File: src/rtl/interrupt_ctrl_pkg.sv
// interrupt_ctrl_pkg: register addresses, source indices, vector layout and FSM states
package interrupt_ctrl_pkg;
  localparam logic [15:0] IF_ADDR = 16'hFF0F;
  localparam logic [15:0] IE_ADDR = 16'hFFFF;
  localparam int SRC_VBLANK = 0;
  localparam int SRC_LCDSTAT = 1;
  localparam int SRC_TIMER = 2;
  localparam int SRC_SERIAL = 3;
  localparam int SRC_JOYPAD = 4;
  localparam logic [7:0] VEC_BASE = 8'h40;
  localparam logic [7:0] VEC_STRIDE = 8'h08;
  typedef enum logic [1:0] {IDLE = 2'd0, REQ = 2'd1, HOLD = 2'd2} state_t;
  function automatic logic [7:0] vector_of(input logic [2:0] idx);
    return VEC_BASE + VEC_STRIDE * {5'd0, idx};
  endfunction
endpackage

File: src/rtl/interrupt_ctrl_if.sv
// interrupt_ctrl_if: CPU memory bus plus interrupt dispatch handshake
interface interrupt_ctrl_if;
  logic [15:0] address;
  logic [7:0] indata;
  logic [7:0] outdata;
  logic load;
  logic store;
  logic ime;
  logic int_pending;
  logic int_valid;
  logic [7:0] int_vector;
  logic int_ack;
  modport master (output address, indata, load, store, ime, int_ack,
                  input outdata, int_pending, int_valid, int_vector);
  modport slave (input address, indata, load, store, ime, int_ack,
                 output outdata, int_pending, int_valid, int_vector);
endinterface

File: src/rtl/interrupt_ctrl_prio.sv
// int_prio: lowest-numbered set bit of the masked request wins
module int_prio
  import interrupt_ctrl_pkg::*;
(
  input  logic [4:0] req,
  output logic       valid,
  output logic [2:0] idx
);
  always_comb begin
    valid = |req;
    idx = req[SRC_VBLANK]  ? 3'(SRC_VBLANK)  :
          req[SRC_LCDSTAT] ? 3'(SRC_LCDSTAT) :
          req[SRC_TIMER]   ? 3'(SRC_TIMER)   :
          req[SRC_SERIAL]  ? 3'(SRC_SERIAL)  : 3'(SRC_JOYPAD);
  end
endmodule

File: src/rtl/interrupt_ctrl.sv
// interrupt_ctrl: IF/IE registers with a three-state dispatch handshake to the CPU
module interrupt_ctrl
  import interrupt_ctrl_pkg::*;
(
  input  logic       clockgb,
  input  logic       resetn,
  input  logic [4:0] int_req,
  output logic [4:0] dint_if,
  interrupt_ctrl_if.slave bus
);
  state_t state, state_n;
  logic [4:0] if_r, if_n, masked;
  logic [7:0] ie_r, ie_n;
  logic [2:0] idx, idx_n, hit_idx;
  logic hit, wr_if, wr_ie, ack;
  assign masked = if_r & ie_r[4:0];
  int_prio u_prio (.req(masked), .valid(hit), .idx(hit_idx));
  assign wr_if = bus.store && bus.address == IF_ADDR;
  assign wr_ie = bus.store && bus.address == IE_ADDR;
  assign ack = state == REQ && bus.int_ack;
  always_comb begin
    ie_n = wr_ie ? bus.indata : ie_r;
    if_n = wr_if ? bus.indata[4:0] : if_r;
    if (ack) if_n[idx] = 1'b0;
    // new requests are OR'd last so a same-edge event survives ack or store
    if_n = if_n | int_req;
    state_n = state;
    idx_n = idx;
    case (state)
      IDLE: if (bus.ime && hit) begin
        state_n = REQ;
        idx_n = hit_idx;
      end
      REQ: state_n = ack ? HOLD : (if_n[idx] && ie_n[idx]) ? REQ : IDLE;
      default: state_n = IDLE;
    endcase
  end
  always_ff @(posedge clockgb or negedge resetn) begin
    if (!resetn) begin
      state <= IDLE;
      if_r <= '0;
      ie_r <= '0;
      idx <= '0;
    end else begin
      state <= state_n;
      if_r <= if_n;
      ie_r <= ie_n;
      idx <= idx_n;
    end
  end
  always_comb begin
    bus.int_valid = state == REQ;
    bus.int_vector = bus.int_valid ? vector_of(idx) : 8'h00;
    bus.int_pending = |masked;
    bus.outdata = (bus.load && bus.address == IF_ADDR) ? {3'b111, if_r} :
                  (bus.load && bus.address == IE_ADDR) ? ie_r : 8'h00;
    dint_if = if_r;
  end
endmodule

File: src/flat_wrapper.sv
// flat-port wrapper written by rule: the top's interface ports become plain ports
module interrupt_ctrl_flat import interrupt_ctrl_pkg::*;
  (clockgb, resetn, int_req, dint_if, bus_address, bus_indata, bus_load, bus_store, bus_ime, bus_int_ack, bus_outdata, bus_int_pending, bus_int_valid, bus_int_vector);
  interrupt_ctrl_if bus_i ();
  input  logic clockgb;
  input  logic resetn;
  input  logic [4:0] int_req;
  output logic [4:0] dint_if;
  input wire logic [$bits(bus_i.address)-1:0] bus_address;
  input wire logic [$bits(bus_i.indata)-1:0] bus_indata;
  input wire logic [$bits(bus_i.load)-1:0] bus_load;
  input wire logic [$bits(bus_i.store)-1:0] bus_store;
  input wire logic [$bits(bus_i.ime)-1:0] bus_ime;
  input wire logic [$bits(bus_i.int_ack)-1:0] bus_int_ack;
  output wire logic [$bits(bus_i.outdata)-1:0] bus_outdata;
  output wire logic [$bits(bus_i.int_pending)-1:0] bus_int_pending;
  output wire logic [$bits(bus_i.int_valid)-1:0] bus_int_valid;
  output wire logic [$bits(bus_i.int_vector)-1:0] bus_int_vector;
  assign bus_i.address = bus_address;
  assign bus_i.indata = bus_indata;
  assign bus_i.load = bus_load;
  assign bus_i.store = bus_store;
  assign bus_i.ime = bus_ime;
  assign bus_i.int_ack = bus_int_ack;
  assign bus_outdata = bus_i.outdata;
  assign bus_int_pending = bus_i.int_pending;
  assign bus_int_valid = bus_i.int_valid;
  assign bus_int_vector = bus_i.int_vector;
  interrupt_ctrl u_core (.clockgb(clockgb), .resetn(resetn), .int_req(int_req), .dint_if(dint_if), .bus(bus_i));
endmodule
File: config.mk
export PLATFORM = asap7
export DESIGN_NAME = interrupt_ctrl_flat
export DESIGN_NICKNAME = d
export VERILOG_FILES = /design/src/rtl/interrupt_ctrl_pkg.sv /design/src/rtl/interrupt_ctrl_if.sv /design/src/rtl/interrupt_ctrl_prio.sv /design/src/rtl/interrupt_ctrl.sv /design/src/flat_wrapper.sv
export SDC_FILE = /design/constraint.sdc
export NUM_CORES = 1
export LEC_CHECK = 0
export BUFFER_PORTS_ARGS = -buffer_cell BUFx2_ASAP7_75t_R
export CAP_MARGIN = 20
export CORE_MARGIN = 0.5
export CORE_UTILIZATION = 47
export CORNER = WC
export CTS_CLUSTER_DIAMETER = 40
export CTS_CLUSTER_SIZE = 30
export DETAILED_ROUTE_END_ITERATION = 6
export HOLD_SLACK_MARGIN = 8.0
export PLACE_DENSITY = 0.78
export RECOVER_POWER = 50
export SYNTH_ARGS = -nofsm -noshare
export SYNTH_HDL_FRONTEND = slang
export SYNTH_SLANG_ARGS = --single-unit
export TNS_END_PERCENT = 20
File: constraint.sdc
# times in ps, capacitances in fF
create_clock -name clockgb -period 400 [get_ports clockgb]
set_input_delay 60 -clock clockgb [delete_from_list [all_inputs] [get_ports clockgb]]
set_output_delay 60 -clock clockgb [all_outputs]
set_load 1 [all_outputs]
==> results of run 1 <==
## flip-flops by register name, summed over array words and instances, names as in the netlist
signal          cells
u_core.ie_r         8
u_core.dint_if      5
u_core.state        2
u_core.idx          3
## layer usage
layer  wire, um  vias up
M1            -      818
M2          173     1074
M3          262      161
M4           71       28
M5           20        0
M6            0        0
M7            0        -
## path summary, 6_finish.rpt
path | startpoint | endpoint | slack [ps] | cells past startpoint
setup / recovery | u_core.idx[0] | u_core.state[0] | -20 | 7
max in group asynchronous | resetn | u_core.ie_r[6] | 341 | 2
setup reg to reg | u_core.idx[0] | u_core.state[0] | -20 | 7
hold reg to reg | u_core.ie_r[6] | u_core.ie_r[6] | 115 | 2
min in group asynchronous | resetn | u_core.dint_if[4] | 18 | 2
hold / removal | bus_int_ack | u_core.state[1] | 9 | 2
## what timing repair did
action,in CTS,in global routing
setup buffers,2,6
gates cloned,0,0
gates resized for setup,12,27
hold endpoints to repair,19,1
setup endpoints to repair,11,11
pin swaps,1,6
hold buffers,2,1
## metrics by stage
step                hold WS [ps]  setup WS (ps)  utilization, %  area, um2
finish                      8.85          -20.1            68.9       32.2
global route                8.36          -25.3            68.9       32.2
CTS                         8.37          -15.4            66.7       31.1
detailed placement          85.7          -39.7            64.4       30.1
global placement            85.2          -33.5            64.4       30.1
floorplan                   31.8          -22.1               -       23.7
## cells by family (layout without fill, tap and decap cells)
logic type             Yosys count  in the layout  share of synthesized area, %
and+or+nand+nor                 79             79                          34.5
AOI/OAI and AO/OA               44             44                          23.4
buffers and inverters           37            123                          11.8
DFF                             18             18                          29.9
other                            2             22                         0.383
## synth_stat cells, types with 2 or more instances
cell type / count
AOI22x1: 3
AO21x1: 5
BUFx2: 9
OR2x2: 5
AOI21x1: 4
AO32x1: 2
OAI22x1: 5
AND2x2: 2
AND4x2: 4
OR2x4: 3
BUFx3: 2
OA21x2: 15
DFFASRHQNx1: 18
AND4x1: 6
BUFx6f: 4
NAND3x1: 2
NOR2x1: 6
OR4x1: 8
OAI21x1: 5
AND3x1: 11
OR5x1: 3
NAND2x1: 20
INVx1: 19
AO31x2: 2
OR3x1: 6
OA211x2: 2
## critical path, cell delays in order, from the launching register on
cell and delay, ps:
DFFASRHQNx1 127, BUFx3 45, OR5x1 71, AND3x1 33, OR4x1 67, AOI22x1 24, OA21x2 37, AOI22x1 17
## area by class of cell
class                      instances  area [um2]
clock buffer                       4       0.394
fill                             268        14.5
inverter                          20       0.933
multi-input combinational        123        13.4
sequential                        18        6.82
tap                               50        1.46
tie                               22       0.962
timing repair buffer              99        8.18
## power by group
| group | switching, mW | internal (mW) | total [mW] | leakage [nW] |
|---|---|---|---|---|
| Combinational | 0.0367 | 0.0379 | 0.0750 | 399 |
| Sequential | 0.00476 | 0.0393 | 0.0441 | 46.5 |
| Clock | 0.0134 | 0.0126 | 0.0260 | 6.13 |
==> impl_metrics.csv, run 1 <==
group,metric,value,unit
run_status,status,"finished with violations",
run_status,violations,"negative setup slack",
synth,async_flop_share,100,%
global_route,grt_use_total,10.9,%
detailed_routing,ant_nets,0,
die,die_w,7.97,um
die,dieArea,63.6,um2
placement,hpwlAfterDp,430,um
pwr,ir_drop,1470,uV
cells_and_area,num_antenna_cells,0,
sta,setup_viol,2,
placement,dp.cells,321,
sta,tns,-27.0,ps
sta,skew,7.54,ps
cells_and_area,final_common_cell,"BUFx2",
clock_network,cts_made_buffers,3,
pwr,power,0.145,mW
die,die_y,7.97,um
clock_network,ctsLongestPathBuffers,2,
detailed_routing,num_vias,2081,
clock_network,cts_tree,"done",
synth,netlist_area,22.8,um2
sta,slew_violations,0,
cells_and_area,fin_nets,322,
detailed_routing,drt_iter0_markers,14,
synth,netlist_instances,180,
sta,fin_crit_sh,105,%
placement,gp_congestion,0.514,
cells_and_area,layout_common_cells,"74 x BUFx2, 19 x NAND2x1",
global_route,grt_pass1_wl,841,um
detailed_routing,drc_errors,0,
clock_network,clock-sinks,18,
synth,ys.warnings.count,1,
worst_setup_path,cp-end-kind,"register",
worst_setup_path,crit_fanout,4,
sta,worstMarginPinSlew,125,ps
global_route,use_m2,22.9,%
global_route,top_usage_layer,"M3",
sta,fmax,2380,MHz
pwr,p_leak,452,nW
global_route,use_m3,23.4,%
flow_run,cap_violations,0,
cells_and_area,final_cell_count_no_fill,336,
global_route,grt_max_degree,19,
sta,slew_headroom,60.8,%
worst_setup_path,cp-start-kind,"register",
sta,rsz0062_at_grt,"yes",
die,start_util,49.0,%
worst_setup_path,required,471,ps
worst_hold_path,hp-class,"in -> reg",
cells_and_area,areaGrowthSynthToFinish,40.8,%
synth,syn_avg_cell_area,0.127,um2
sta,worst_slack,-20.1,ps
synth,yosysSeqAreaShare,29.9,%
synth,ys_seq_elements,18,
die,rows,25,
clock_network,ctsHtreeMaxLevel,1,
synth,yosys.area.top_type,"DFFASRHQNx1",
clock_network,clk_latency,69,ps
clock_network,cts_root_buf,"BUFx2",
die,num_io_pins,58,
detailed_routing,dr.pass1.iters,2,
cells_and_area,drive_gt1_share,49.7,%
global_route,grt_remaining_overflow,0,
global_route,grtUsagem4,3.25,%
clock_network,path_clk_slew,53,ps
sta,min_period,420,ps
die,core,46.7,um2
worst_setup_path,cp.arrival,491,ps
pwr,p_per_area,4510,nW/um2
synth,synth_top_area_share,29.9,%
global_route,grt_pass1_vias,1991,
synth,synth_ff_type,"DFFASRHQNx1",
sta,hold_viol,0,
synth,synth_area_leaders,"DFFASRHQNx1 30%, NAND2x1 7.7%, OA21x2 6.7%",
worst_setup_path,critical_path_class,"reg -> reg",
detailed_routing,vias_per_cell,6.19,
synth,synthDistinctLibCells,35,
detailed_routing,wirelength,528,um
detailed_routing,avgRoutedWirePerCell,1.57,um
placement,portBuffers,53,
(Power assumes the default switching activity.)
==> inputs of run 2 (changes only) <==
--- a/config.mk
+++ b/config.mk
@@ -18,5 +18,7 @@
 export RECOVER_POWER = 50
 export SYNTH_ARGS = -nofsm -noshare
 export SYNTH_HDL_FRONTEND = slang
+export SYNTH_HIERARCHICAL = 1
+export SYNTH_MINIMUM_KEEP_SIZE = 0
 export SYNTH_SLANG_ARGS = --single-unit
 export TNS_END_PERCENT = 20
==> impl_metrics.csv, run 2 <==
group,metric,value,unit
run_status,status,"finished with violations",
run_status,violations,"negative setup slack",
sta,rsz0062_at_grt,"yes",
detailed_routing,wirelength,531,um
detailed_routing,drc_errors,0,
worst_hold_path,hp-class,"in -> reg",
clock_network,cts_tree,"done",
detailed_routing,drt_iter0_markers,36,
synth,synth_ff_type,"DFFASRHQNx1",
sta,fin_crit_sh,102,%
die,rows,25,
pwr,p_leak,444,nW
synth,yosysSeqAreaShare,30.6,%
worst_setup_path,r2r_slack,-8,ps
pwr,power,0.166,mW
detailed_routing,wl_m3,278,um
worst_setup_path,required,445,ps
die,dieArea,62.2,um2
worst_setup_path,critical_path_class,"reg -> reg",
cells_and_area,stdcell_area,32.5,um2
worst_setup_path,cp-end-kind,"register",
sta,fmax,2450,MHz
cells_and_area,top_register,"u_core/ie_r",
pwr,pwr-share-comb,55.5,%
synth,synth_top_area_share,30.6,%
worst_setup_path,cp-start-kind,"register",
clock_network,clk_latency,68,ps
synth,ys.warnings.count,34,
sta,worstMarginPinSlew,126,ps
detailed_routing,avgRoutedWirePerCell,1.53,um
detailed_routing,dr.pass1.iters,4,
synth,synth_common_cells,"25 x INVx1, 18 x DFFASRHQNx1, 16 x NAND2x1",
clock_network,path_clk_slew,51,ps
synth,synthAdderAreaFrac,0,%
die,start_util,48.5,%
synth,synthSimpleGateAreaFrac,34.1,%
pwr,internal_power,0.101,mW
pwr,seq_power_share,28.8,%
detailed_routing,ant_nets,0,
global_route,grt_remaining_overflow,0,
synth,synth_area_leaders,"DFFASRHQNx1 31%, NAND2x1 6.3%, NOR2x1 5.9%",
global_route,grt_pass1_vias,2075,
sta,min_period,408,ps
flow_run,cap_violations,0,
synth,yosys.area.top_type,"DFFASRHQNx1",
synth,synthDistinctLibCells,36,
synth,netlist_area,22.3,um2
placement,hpwlAfterDp,440,um
global_route,grt_max_degree,19,
placement,pre_cts_ws,-31.4,ps
clock_network,cts_made_buffers,3,
die,core,45.9,um2
detailed_routing,num_vias,2098,
sta,slew_violations,0,
cells_and_area,largest_reg_flops,8,
sta,hold_viol,0,
synth,synth_compound_area_share,25.8,%
synth,async_flop_share,100,%
die,die_y,7.89,um
cells_and_area,drive_gt1_share,51.4,%
cells_and_area,num_antenna_cells,0,
synth,netlist_instances,180,
sta,slew_headroom,60.7,%
clock_network,ctsLongestPathBuffers,2,
placement,gp_congestion,0.517,
placement,portBuffers,53,
global_route,grt_use_total,11.5,%
synth,ys_seq_elements,18,
worst_hold_path,whs_endpoint,"u_core/dint_if[2]",
detailed_routing,wl_m2,173,um
pwr,p_sw_share,38.9,%
worst_setup_path,crit_fanout,4,
sta,holdWs,12.7,ps
cells_and_area,utilization,70.7,%
pwr,p_per_area,5110,nW/um2
cells_and_area,final_common_cell,"BUFx2",
worst_hold_path,worstHoldStart,"int_req[2]",
die,die_w,7.89,um
global_route,grt_pass1_wl,865,um
pwr,ir_drop,2040,uV
synth,synth_xor_area_share,0,%
sta,skew,5.74,ps
pwr,power_frac_clock,15.7,%
synth,syn_avg_cell_area,0.124,um2
detailed_routing,vias_per_cell,6.06,
cells_and_area,areaGrowthSynthToFinish,45.6,%
cells_and_area,layout_common_cells,"84 x BUFx2, 23 x INVx1, 18 x DFFASRHQNx1, 18 x TIEHIx1, 16 x BUFx3",
placement,placed_area,30.5,um2
worst_setup_path,cp.arrival,453,ps
pwr,switchingPower,0.0645,mW
clock_network,cts_root_buf,"BUFx2",
worst_setup_path,ff2ff_path_depth,7,
clock_network,ctsHtreeMaxLevel,1,
worst_hold_path,whs_path_depth,2,
synth,synth_comb_area_leader,"simple AND/OR/NAND/NOR gates",
worst_setup_path,reg2reg_to,"u_core/state[0]",
synth,yosysMostFrequentCell,"INVx1",
detailed_routing,wl_m4,55,um
clock_network,clock-sinks,18,
worst_setup_path,reg2reg_from,"u_core/idx[1]",
die,num_io_pins,58,
sta,setup_viol,2,
cells_and_area,fin_nets,332,
sta,worst_slack,-7.75,ps
run 2: how the worst max path moves through the flow:
| stage | start | to | slack, ps | cells after the start |
|---|---|---|---|---|
| detailed placement | bus_address[2] | u_core/state[0] | -31 | 8 |
| CTS | u_core/ie_r[3] | bus_int_pending | -8 | 5 |
| global route | u_core/idx[1] | u_core/state[0] | -15 | 7 |
| finish | u_core/idx[1] | u_core/state[0] | -8 | 7 |
| floorplan | bus_address[5] | u_core/state[0] | -32 | 8 |
| global placement | bus_address[2] | u_core/state[0] | -27 | 8 |
run 2: cell type report:
class / instances / area, um2
Inverter: 25 / 1.12
Tie cell: 22 / 0.962
Fill cell: 277 / 13.5
Multi-Input combinational cell: 125 / 13.7
Sequential cell: 18 / 6.82
Tap cell: 50 / 1.46
Clock buffer: 4 / 0.394
Timing Repair Buffer: 102 / 8.03
run 2: cells by family after synthesis:
logic type,count (synthesis)
buffers and inverters,35
AOI/OAI and AO/OA,47
DFF,18
and+or+nand+nor,78
other,2
run 2: repair_timing:
action / in CTS / in global routing
hold buffers: 1 / 0
setup buffers: 11 / 3
pin swaps: 8 / 2
setup endpoints to repair: 10 / 14
hold endpoints to repair: 18 / 0
gates resized for setup: 14 / 12
run 2: stage by stage:
step,std cells,setup TNS (ps)
final,346,-12.1
after global routing,346,-47.0
after CTS,344,-13.2
after detailed placement,330,-162
after global placement,330,-176
after floorplan,200,-32.0
run 2: worst max-delay path, cell delays in order (launching register included):
cell and delay [ps]:
DFFASRHQNx1 114, BUFx3 47, AND3x1 46, OA221x2 37, NOR2x1 14, OA211x2 56
OA211x2 51, OAI21x1 19
run 2: metal layers:
metal  part of all wire (%)  vias to the layer above  GRT usage (%)
M6                        0                        0              0
M5                      4.3                        2           2.43
M1                        -                      836              -
M7                        0                        -              0
M2                       33                     1056           23.8
M4                       10                       52           2.94
M3                       52                      152           25.7
run 2: power groups by stage:
stage          Combinational, mW  Clock [mW]  Sequential (mW)
4_1_cts                   0.0891      0.0260           0.0475
6_report                  0.0920      0.0261           0.0477
3_3_place_gp              0.0818           0           0.0487
2_1_floorplan             0.0557           0           0.0484
5_1_grt                   0.0958      0.0270           0.0479
3_5_place_dp              0.0824           0           0.0489
==> inputs of run 3 (changes only) <==
--- a/config.mk
+++ b/config.mk
@@ -5,16 +5,16 @@
 export SDC_FILE = /design/constraint.sdc
 export NUM_CORES = 1
 export LEC_CHECK = 0
-export BUFFER_PORTS_ARGS = -buffer_cell BUFx2_ASAP7_75t_R
 export CAP_MARGIN = 20
 export CORE_MARGIN = 0.5
-export CORE_UTILIZATION = 47
+export CORE_UTILIZATION = 50
 export CORNER = WC
 export CTS_CLUSTER_DIAMETER = 40
 export CTS_CLUSTER_SIZE = 30
 export DETAILED_ROUTE_END_ITERATION = 6
+export DONT_BUFFER_PORTS = 1
 export HOLD_SLACK_MARGIN = 8.0
-export PLACE_DENSITY = 0.78
+export PLACE_DENSITY = 0.7
 export RECOVER_POWER = 50
 export SYNTH_ARGS = -nofsm -noshare
 export SYNTH_HDL_FRONTEND = slang
==> impl_metrics.csv, run 3 (synthesized netlist as in run 2, its figures left out) <==
group,metric,value,unit
worst_setup_path,reg2reg_to,"u_core/state[0]",
global_route,grt_pass1_vias,1967,
pwr,p_leak,341,nW
flow_run,cap_violations,0,
clock_network,cts_made_buffers,3,
clock_network,cts_tree,"done",
global_route,grt_use_total,11.9,%
cells_and_area,final_common_cell,"BUFx2",
sta,worst_slack,-8.69,ps
worst_setup_path,ff2ff_path_depth,7,
sta,holdWs,12.2,ps
run_status,status,"finished with violations",
cells_and_area,top_register,"u_core/ie_r",
worst_setup_path,required,442,ps
placement,portBuffers,0,
sta,min_period,409,ps
die,num_io_pins,58,
die,core,42.7,um2
pwr,ir_drop,1670,uV
sta,fin_crit_sh,102,%
global_route,grt_remaining_overflow,0,
worst_hold_path,whs_path_depth,2,
worst_setup_path,critical_path_class,"reg -> reg",
cells_and_area,fin_nets,280,
sta,rsz0062_at_grt,"yes",
global_route,grtUsagem4,3.52,%
worst_hold_path,whs_endpoint,"u_core/ie_r[2]",
clock_network,ctsHtreeMaxLevel,1,
sta,hold_viol,0,
cells_and_area,areaGrowthSynthToFinish,24.3,%
sta,skew,4.75,ps
cells_and_area,layout_common_cells,"44 x BUFx2, 24 x INVx1, 18 x DFFASRHQNx1, 18 x TIEHIx1, 16 x NAND2x1",
worst_setup_path,cp-start-kind,"register",
placement,gp_congestion,0.514,
global_route,use_m3,25.8,%
die,start_util,52.2,%
clock_network,cts_root_buf,"BUFx2",
sta,fmax,2450,MHz
worst_setup_path,cp.arrival,451,ps
die,dieArea,58.9,um2
sta,slew_violations,0,
placement,pre_cts_ws,-11.2,ps
sta,worstMarginPinSlew,144,ps
worst_setup_path,crit_fanout,4,
clock_network,path_clk_slew,47,ps
detailed_routing,ant_nets,0,
global_route,grt_pass1_wl,865,um
die,rows,24,
global_route,use_m2,23.5,%
cells_and_area,largest_reg_flops,8,
sta,setup_viol,1,
worst_setup_path,r2r_slack,-9,ps
clock_network,ctsLongestPathBuffers,2,
detailed_routing,avgRoutedWirePerCell,1.87,um
detailed_routing,drc_errors,0,
global_route,top_usage_layer,"M3",
worst_hold_path,hp-class,"in -> reg",
worst_setup_path,reg2reg_from,"u_core/idx[0]",
clock_network,clock-sinks,18,
detailed_routing,dr.pass1.iters,3,
cells_and_area,n_fill_cell,247,
run_status,violations,"negative setup slack",
cells_and_area,num_antenna_cells,0,
detailed_routing,vias_per_cell,6.72,
detailed_routing,drt_iter0_markers,35,
global_route,grt_max_degree,19,
pwr,p_per_area,5250,nW/um2
die,die_w,7.68,um
detailed_routing,num_vias,1956,
placement,hpwlAfterDp,447,um
sta,slew_headroom,55.1,%
die,die_y,7.68,um
cells_and_area,drive_gt1_share,38.7,%
worst_setup_path,cp-end-kind,"register",
worst_hold_path,worstHoldStart,"bus_store",
clock_network,clk_latency,66,ps
detailed_routing,wirelength,543,um
==> run 3: cell types whose count changed in the layout (fill, tap and decap cells not counted), sizes merged <==
cell	previous run	this run
BUF	106	53
==> run 3: worst max path at each step <==
stage                          from               to  slack [ps]
floorplan            bus_address[5]  u_core/state[0]         -32
global placement    bus_address[14]  u_core/state[0]          -5
detailed placement   bus_address[2]  u_core/state[0]         -11
CTS                   u_core/idx[0]  u_core/state[0]          -5
global route          u_core/idx[0]  u_core/state[0]         -18
finish                u_core/idx[0]  u_core/state[0]          -9
==> run 3: power breakdown <==
| group | switching (mW) | total, mW | internal [mW] |
|---|---|---|---|
| combinational | 0.0417 | 0.0794 | 0.0375 |
| sequential | 0.00549 | 0.0475 | 0.0420 |
| clock | 0.0124 | 0.0185 | 0.00608 |
==> run 3: per-stage QoR <==
step	area (um2)	TNS, ps	instances	util (%)	power [mW]
after global placement	26.3	-4.92	273	61.7	0.120
after detailed placement	26.3	-11.2	273	61.7	0.121
after CTS	27.8	-5.43	291	65.1	0.145
after global routing	27.7	-19.2	291	64.9	0.150
after floorplan	23.2	-32.0	200	-	0.104
final	27.7	-8.69	291	64.9	0.145
==> run 3: final cells by class <==
cell class | count | area, um2 | area share (%)
Timing Repair Buffer | 50 | 3.83 | 13.8
Multi-Input combinational cell | 125 | 13.4 | 48.2
Sequential cell | 18 | 6.82 | 24.6
Clock buffer | 3 | 0.219 | 0.789
Tie cell | 22 | 0.962 | 3.47
Inverter | 25 | 1.11 | 4.00
Tap cell | 48 | 1.40 | 5.05
==> run 3: routing by layer <==
layer,share of wire (%),vias up,wire length (um)
M7,0,-,0
M6,0,0,0
M5,6.8,0,37
M4,10,48,56
M3,51,140,279
M2,31,1036,169
M1,-,732,-
==> run 3: repair_timing <==
| item | 4_1_cts | 5_1_grt |
|---|---|---|
| gates cloned | 0 | 0 |
| setup endpoints to repair | 2 | 2 |
| pin swaps | 1 | 2 |
| hold endpoints to repair | 27 | 0 |
| hold buffers | 11 | 0 |
| setup buffers | 4 | 0 |
| gates resized for setup | 3 | 4 |
==> run 3: critical path, stage by stage, from the launching register on <==
cell and delay, ps:
DFFASRHQNx1 113, BUFx3 47, AND3x1 46, OA221x2 38, NOR2x1 15, OA211x2 55
OA211x2 51, OAI21x1 20
